### src/rtl/rock_pkg.sv
// Shared constants and helpers for the cradle rocking scheduler.
// Level width, FSM state codes and default thresholds live here.
package rock_pkg;

  localparam int LVL_W = 3;

  typedef logic [LVL_W-1:0] lvl_t;

  localparam logic [1:0] IDLE      = 2'd0;
  localparam logic [1:0] RAMP_UP   = 2'd1;
  localparam logic [1:0] HOLD      = 2'd2;
  localparam logic [1:0] RAMP_DOWN = 2'd3;

  localparam int         DEF_TICKS_PER_STEP = 4;
  localparam logic [7:0] DEF_CRY_ON         = 8'd100;
  localparam logic [7:0] DEF_CRY_OFF        = 8'd40;
  localparam logic [7:0] DEF_HR_HIGH        = 8'd140;
  localparam int         DEF_CALM_TICKS     = 16;
  localparam lvl_t       DEF_AMP_MAX        = 3'd7;
  localparam lvl_t       DEF_FREQ_NORM      = 3'd5;
  localparam lvl_t       DEF_FREQ_CALM      = 3'd3;

  function automatic lvl_t lvl_toward(input lvl_t cur, input lvl_t tgt);
    if (cur < tgt) return cur + lvl_t'(1);
    if (cur > tgt) return cur - lvl_t'(1);
    return cur;
  endfunction

endpackage

### src/rtl/rock_step_timer.sv
// Tick prescaler producing one step every TICKS ticks.
// Clear restarts the count; stall freezes it and masks the step.
module rock_step_timer #(
  parameter int TICKS = 4
) (
  input  logic clk,
  input  logic reset,
  input  logic tick,
  input  logic clear,
  input  logic stall,
  output logic step
);

  localparam int CW = (TICKS > 1) ? $clog2(TICKS) : 1;
  localparam logic [CW-1:0] LAST = CW'(TICKS - 1);

  logic [CW-1:0] cnt_q, cnt_d;

  // step must not depend on clear: clear is derived from the next state
  assign step = tick && !stall && (cnt_q == LAST);

  always_comb begin
    cnt_d = cnt_q;
    if (clear)
      cnt_d = '0;
    else if (!stall && tick)
      cnt_d = (cnt_q == LAST) ? '0 : cnt_q + CW'(1);
  end

  always_ff @(posedge clk) begin
    if (!reset) cnt_q <= '0;
    else        cnt_q <= cnt_d;
  end

endmodule

### src/rtl/rock_sequencer.sv
// Closed-loop rocking scheduler: ramps cradle amplitude/frequency
// from latched cry/heart-rate samples and hands each setting off.
module rock_sequencer
  import rock_pkg::*;
#(
  parameter int         TICKS_PER_STEP = DEF_TICKS_PER_STEP,
  parameter logic [7:0] CRY_ON         = DEF_CRY_ON,
  parameter logic [7:0] CRY_OFF        = DEF_CRY_OFF,
  parameter logic [7:0] HR_HIGH        = DEF_HR_HIGH,
  parameter int         CALM_TICKS     = DEF_CALM_TICKS,
  parameter lvl_t       AMP_MAX        = DEF_AMP_MAX,
  parameter lvl_t       FREQ_NORM      = DEF_FREQ_NORM,
  parameter lvl_t       FREQ_CALM      = DEF_FREQ_CALM
) (
  input  logic       clk,
  input  logic       reset,
  input  logic       tick,
  input  logic       enable,
  input  logic       sample_valid,
  input  logic [7:0] hartslag,
  input  logic [7:0] huilVol,
  output logic [2:0] amp,
  output logic [2:0] freq,
  output logic       cmd_valid,
  input  logic       cmd_ready,
  output logic [1:0] state
);

  localparam int CALM_W = $clog2(CALM_TICKS + 1);
  localparam logic [CALM_W-1:0] CALM_FULL = CALM_W'(CALM_TICKS);

  logic [7:0]        hr_q, hr_d, cry_q, cry_d;
  logic [1:0]        state_q, state_d;
  lvl_t              amp_q, amp_d, freq_q, freq_d;
  logic              cmd_valid_q, cmd_valid_d;
  logic [CALM_W-1:0] calm_q, calm_d;

  logic step, stall, loud, quiet, changed;
  lvl_t ft;

  assign stall = cmd_valid_q && !cmd_ready;
  assign loud  = cry_q >= CRY_ON;
  assign quiet = cry_q < CRY_OFF;
  assign ft    = (hr_q >= HR_HIGH) ? FREQ_CALM : FREQ_NORM;

  rock_step_timer #(.TICKS(TICKS_PER_STEP)) u_timer (
    .clk   (clk),
    .reset (reset),
    .tick  (tick && (state_q != IDLE)),
    .clear ((state_d != state_q) || (state_q == IDLE)),
    .stall (stall),
    .step  (step)
  );

  always_comb begin
    state_d = state_q;
    amp_d   = amp_q;
    freq_d  = freq_q;
    calm_d  = '0;
    unique case (state_q)
      IDLE: begin
        amp_d  = '0;
        freq_d = '0;
        if (enable && loud) state_d = RAMP_UP;
      end
      RAMP_UP: begin
        if (!enable) begin
          state_d = RAMP_DOWN;
        end else if (step) begin
          amp_d  = (amp_q < AMP_MAX) ? amp_q + lvl_t'(1) : amp_q;
          freq_d = lvl_toward(freq_q, ft);
          if (amp_d == AMP_MAX && freq_d == ft) state_d = HOLD;
        end
      end
      HOLD: begin
        if (!enable) begin
          state_d = RAMP_DOWN;
        end else begin
          if (step) freq_d = lvl_toward(freq_q, ft);
          if (calm_q == CALM_FULL)
            state_d = RAMP_DOWN;
          else if (tick)
            calm_d = quiet ? calm_q + CALM_W'(1) : '0;
          else
            calm_d = calm_q;
        end
      end
      RAMP_DOWN: begin
        if (enable && loud) begin
          state_d = RAMP_UP;
        end else begin
          if (step) begin
            amp_d  = (amp_q != '0) ? amp_q - lvl_t'(1) : amp_q;
            freq_d = (freq_q != '0) ? freq_q - lvl_t'(1) : freq_q;
          end
          if (amp_d == '0 && freq_d == '0) state_d = IDLE;
        end
      end
    endcase
  end

  assign changed     = (amp_d != amp_q) || (freq_d != freq_q);
  assign cmd_valid_d = changed || stall;
  assign hr_d        = sample_valid ? hartslag : hr_q;
  assign cry_d       = sample_valid ? huilVol : cry_q;

  always_ff @(posedge clk) begin
    if (!reset) begin
      state_q     <= IDLE;
      amp_q       <= '0;
      freq_q      <= '0;
      cmd_valid_q <= 1'b0;
      calm_q      <= '0;
      hr_q        <= '0;
      cry_q       <= '0;
    end else begin
      state_q     <= state_d;
      amp_q       <= amp_d;
      freq_q      <= freq_d;
      cmd_valid_q <= cmd_valid_d;
      calm_q      <= calm_d;
      hr_q        <= hr_d;
      cry_q       <= cry_d;
    end
  end

  assign amp       = amp_q;
  assign freq      = freq_q;
  assign cmd_valid = cmd_valid_q;
  assign state     = state_q;

endmodule

### config.mk
export PLATFORM = ihp-sg13g2
export DESIGN_NAME = rock_sequencer
export DESIGN_NICKNAME = d
export VERILOG_FILES = /design/src/rtl/rock_pkg.sv /design/src/rtl/rock_step_timer.sv /design/src/rtl/rock_sequencer.sv
export SDC_FILE = /design/constraint.sdc
export NUM_CORES = 1
export LEC_CHECK = 0
export ABC_AREA = 1
export ABC_CLOCK_PERIOD_IN_PS = 2400
export BUFFER_PORTS_ARGS = -buffer_cell sg13g2_buf_4
export CORE_MARGIN = 20
export CORE_UTILIZATION = 40
export DETAILED_ROUTE_END_ITERATION = 12
export GPL_TIMING_DRIVEN = 0
export PLACE_DENSITY_LB_ADDON = 0.1
export SLEW_MARGIN = 20
export SYNTH_ARGS = -nofsm -noshare
export SYNTH_HDL_FRONTEND = slang
export SYNTH_HIERARCHICAL = 1
export SYNTH_SLANG_ARGS = --single-unit
### constraint.sdc
create_clock -name clk -period 2.4 [get_ports clk]
set_clock_uncertainty 0.15 [all_clocks]
set_input_delay 0.48 -clock clk [delete_from_list [all_inputs] [get_ports clk]]
set_output_delay 0.48 -clock clk [all_outputs]
set_load 0.01 [all_outputs]
Word-level counts from Yosys, hierarchy flattened
Index checks and enable logic that the tools add are counted.
W data, S select, Z words.
- bitwise gates (word level): 3
- add/sub/neg operators: 6
- reductions and logical operators: 20
- multiplexer cells: 54
- order comparisons: 6
- equality and inequality tests: 10
- operators with widths (operator ; count):
    $mux W3 ; 27
    $mux W2 ; 9
    $mux W1 ; 14
    $pmux W3 S4 ; 1
    $pmux W3 S3 ; 1
    $ge A8 B7 Y1 const B ; 1
    $ge A8 B8 Y1 const B ; 1
    $lt A8 B6 Y1 const B ; 1
    $pmux W2 S4 ; 1
    $logic_and A1 B1 Y1 ; 7
    $add A3 B1 Y3 const B ; 2
    $eq A2 B2 Y1 const B ; 3
    $logic_not A3 Y1 ; 2
    $ne A3 B3 Y1 ; 2
    $reduce_bool A3 Y1 ; 2
    $sub A3 B1 Y3 const B ; 2
    $add A5 B1 Y5 const B ; 1
    $eq A5 B5 Y1 const B ; 1
    $mux W5 ; 1
    $reduce_or A4 Y1 ; 1
    $eq A3 B3 Y1 ; 1
    $eq A3 B3 Y1 const B ; 1
    $gt A3 B3 Y1 ; 1
    $logic_or A1 B1 Y1 ; 3
    10 further kinds ; 13
- logic and storage cells: 107
- output and inout bits: 9
- bits of input ports: 22
- flip-flop bits (word level): 32

Depth between registers and ports, before layout
- depth after elaboration: 26
- depth in mapped cells: 18
- gate-level depth less buffers: 18

Modules after synthesis
The synthesis kept the hierarchy.
- by module, submodules not included (module ; cells each ; area each (um2) ; times used ; sequential area each (um2)):
    rock_sequencer ; 233 ; 2999.2 ; 1 ; 1273.7
    rock_step_timer ; 19 ; 243.1 ; 1 ; 98.0

Least setup slack after synthesis
No wires, ideal clock.
- path type: input port to flip-flop
- start: in tick
- end: reg cmd_valid_q (netlist: cmd_valid)
- arrival time: 1.627 ns
- stages: 16
- setup time: 0.125 ns
- path buffers: 0
- setup slack: 0.498 ns
- data required time: 2.125 ns
- cells stage by stage: inv_1 nor2_1 inv_2 nor2_2 nand2_2 inv_1 nand2_2 o21ai_1 nand2_1 nand2b_2 nand3_1 nand2b_1 nor2_1 nand3_1 nor2_2 a21oi_2
- word-level cells in the longest chain between the ends: 11
- elaborated cells between the ends (all ways): 23
- those cells by class: eq/ne: 2; mux: 16; reduce/logical: 5
- ends and longest elaborated chain (element ; line ; text):
    from (decl) ; rock_sequencer.sv:17 ; input logic tick,
    $logic_and A1 B1 Y1 (*) ; rock_sequencer.sv:49 ; .tick (tick && (state_q != IDLE)),
    $logic_and A1 B1 Y1 (*) (2 in series) ; rock_step_timer.sv:20 ; assign step = tick && !stall && (cnt_q == LAST);
    net step ; rock_sequencer.sv:38 ; logic step, stall, loud, quiet, changed;
    $mux W3 ; rock_sequencer.sv:92 ; if (step) begin
    $mux W3 ; rock_sequencer.sv:89 ; if (enable && loud) begin
    $mux W3 ; rock_sequencer.sv:60 ; unique case (state_q)
    $mux W3 ; rock_sequencer.sv:89 ;
    $pmux W3 S4 or $pmux W3 S3 (tied branches) ; rock_sequencer.sv:60 ;
    $ne A3 B3 Y1 ; rock_sequencer.sv:102 ; assign changed = (amp_d != amp_q) || (freq_d != freq_q);
    $logic_or A1 B1 Y1 (*) ; rock_sequencer.sv:102 ;
    $logic_or A1 B1 Y1 (*) ; rock_sequencer.sv:103 ; assign cmd_valid_d = changed || stall;
    to (signal assigned) ; rock_sequencer.sv:120 ; cmd_valid_q <= cmd_valid_d;
    to (decl) ; rock_sequencer.sv:35 ; logic cmd_valid_q, cmd_valid_d;
The timed path passes the listed nets; every way through them passes the cells marked *. The select of a mux whose other input is x is not followed.
A chain may end at the register's enable or synchronous reset.

Worst setup path in the final report
Ends and elaborated chain as after synthesis.

==> results.toml <==
[sta]
relSlewSlack_pct = 90.3
finalCritPeriodShare_pct = 83.7
hold_viol = 0
tns_ns = 0
fin_crit_ns = 2.01
max_freq_ghz = 0.498
setup_ws_ns = 0.392
slew_violations = 0
fanout_violations = 0
worst_pin_slew_ns = 0.242
setup_viol = 0
rsz0062_at_grt = "false"

[clock_tree]
cts_sinks = 28
clk_pin_slew_ns = 0.05
cts_resized = 0
holdBufCountCts = 0
cts_tree = "built"
cts_buffers = 5
clockBufferDepth = 2
cts_setup_buffers = 0
clock-root-buffer = "buf_4"
clock_latency_ns = 0.19
ctsHtreeMaxLevel = 2

[synth]
ys_types = 25
syn-cell-area_um2 = 3240
synthesis.yosys.warnings = 4
syn-instance-count = 252
synth_seq_cells = 28
syn_area_per_cell_um2 = 12.9
yosys_most_used_dff = "dfrbpq_1"
synth-seq-area-share_pct = 42.3

[floorplan]
tapCellCount = 0
die_h_um = 130
chipWidth_um = 130
core-area_um2 = 7800
die_area_um2 = 16900
floorplan.initialDensity_pct = 41.5
ioPinCount = 31
rows = 23

[setup_path]
crit_buf_inv = 5
required_ns = 2.32
slowest_stage = "nand2_2"
arrival_ns = 1.93
worstPathMaxFanout = 7
max_stage_delay_ns = 0.18
reg2regPathDepth = 16
crit_family = "simple AND/OR/NAND/NOR gates"
reg2reg_to = "cmd_valid"
startpoint = "tick"
worstSetupEndpointType = "flop"
worstPathCellList = "buf_4 -> inv_1 -> nor2_1 -> inv_2 -> nor2_2 -> nand2_2 -> inv_1 -> nand2_2 -> inv_2 -> nand2_2 -> nor3_1 -> nand2b_1 -> nor2_1 -> nor2_1 -> nand3_1 -> nor2_2 -> a21oi_2"
path_class = "input pin to flop"
r2r-start = "state[0]"
cp-start-kind = "input pin"
regToRegSetupSlack_ns = 0.45

[global_routing]
track_usage_pct = 4.69
grt_max_degree = 9
grt_pass1_wl_mm = 9.19
gr-total-overflow = 0
grt_pass1_vias = 1584
antenna_found_initial = 0

[place]
hpwlAfterDp_mm = 4.58
place_congestion = 0.511
dpl_worst_slack_ns = 0.175
portBuffers = 25

[pwr]
power_density_nw_per_um2 = 231
vdd_drop_max_uv = 3420
p_leak_nw = 256

[final_layout]
fillCellCount = 497
syn_to_final_growth_pct = 19.9
finish.net_count = 335
layout-drive-gt1-share_pct = 20.3
n_antenna_cell = 0

[detailed_routing]
vias_per_cell = 5.13
wl_per_cell_um = 18.1
drtIter0Drc = 47
vias = 1595
wl_mm = 5.62
drtPass1Iterations = 4
drcViolationCount = 0
drtAntennaViolNets = 0

[run]
max_cap_viol_count = 0

[hold_path]
holdPathStages = 2
hold_class = "flop to flop"
min_to = "cry_q[5]"
holdCritStartpoint = "cry_q[5]"

[run_status]
outcome = "complete, no violations"
==> power by group <==
group          internal, W  switching, W
Clock            0.0000771     0.0000932
Combinational    0.0000318     0.0000422
Sequential        0.000647    0.00000680
Total             0.000756      0.000142
==> worst max path at each step <==
stage / to / slack [ns] / depth (start not counted)
CTS: cmd_valid / 0.38 / 17
global placement: cmd_valid / 0.16 / 17
finish: cmd_valid / 0.39 / 17
floorplan: cmd_valid / 0.50 / 16
global route: cmd_valid / 0.24 / 18
detailed placement: cmd_valid / 0.18 / 17
==> metrics by stage <==
| stage | power [W] | std cells | utilization (%) | cell area, um^2 | hold slack [ns] |
|---|---|---|---|---|---|
| after floorplan | 0.000705 | 278 | - | 3430 | 0.124 |
| after global placement | 0.000735 | 303 | 48.6 | 3790 | 0.146 |
| after detailed placement | 0.000737 | 306 | 48.9 | 3820 | 0.149 |
| after CTS | 0.000909 | 311 | 49.8 | 3890 | 0.163 |
| after global routing | 0.000933 | 311 | 49.8 | 3890 | 0.185 |
| final | 0.000898 | 311 | 49.8 | 3890 | 0.164 |
==> flip-flops by register name, indices dropped and copies added, names as in the netlist <==
register and count:
cry_q 6, hr_q 6, calm_q 5, amp 3
freq 3, state 2, u_timer/cnt_q 2, cmd_valid 1
==> per-layer routing <==
layer	share of wire (%)	global-route usage [%]	vias to the layer above	wire length, um
Metal5	0	0	-	0
Metal3	44	7.38	10	2480
Metal4	0.75	0	0	42
Metal1	-	-	929	-
Metal2	55	12.0	656	3100
==> synth_stat cells (6+ instances only) <==
master / n / area share [%]
nand2_1: 34 / 7.6
o21ai_1: 18 / 5.0
dfrbpq_1: 28 / 42
nand2_2: 13 / 4.4
inv_1: 34 / 5.7
nor2_2: 11 / 3.7
a21oi_1: 28 / 7.8
nor3_1: 9 / 2.5
inv_2: 6 / 1.3
nor2_1: 25 / 5.6
nand3_1: 17 / 4.8
==> cell families after synthesis <==
| kind of cell | Yosys count | share of synthesized area (%) |
|---|---|---|
| buffers and inverters | 43 | 7.72 |
| AND/OR/NAND/NOR | 127 | 34.2 |
| flip-flops | 28 | 42.3 |
| XOR/XNOR | 2 | 0.895 |
| AO/OA/AOI/OAI | 50 | 14.4 |
| other | 2 | 0.448 |
==> final cells by class <==
class | instances | area, um^2 | share of cell area, %
tie | 28 | 203 | 5.23
multi-input combinational | 179 | 1610 | 41.3
inverter | 40 | 229 | 5.88
buffer | 3 | 21.8 | 0.560
timing repair buffer | 28 | 385 | 9.89
sequential | 28 | 1370 | 35.3
clock buffer | 5 | 72.6 | 1.87
==> worst register-to-register path: stages (launching register included) <==
cell and delay [ns]:
dfrbpq_1 0.24, nor2_1 0.09, nor2_1 0.13, inv_2 0.05, nor2_2 0.07, nand2_2 0.06
inv_1 0.13, nand2_2 0.18, inv_2 0.06, nand2_2 0.07, nor3_1 0.14, nand2b_1 0.13
nor2_1 0.04, nor2_1 0.07, nand3_1 0.10, nor2_2 0.07, a21oi_2 0.05
==> placed cells by master (no fill, tap or decap), drive strengths merged, types with 9 or more instances in the layout <==
cell and n:
nand2 47, inv 40, buf 36, nor2 36, a21oi 29, dfrbpq 28
tiehi 28, o21ai 18, nand3 17, nor3 9
Note: power is estimated with default switching activity, not from simulation.
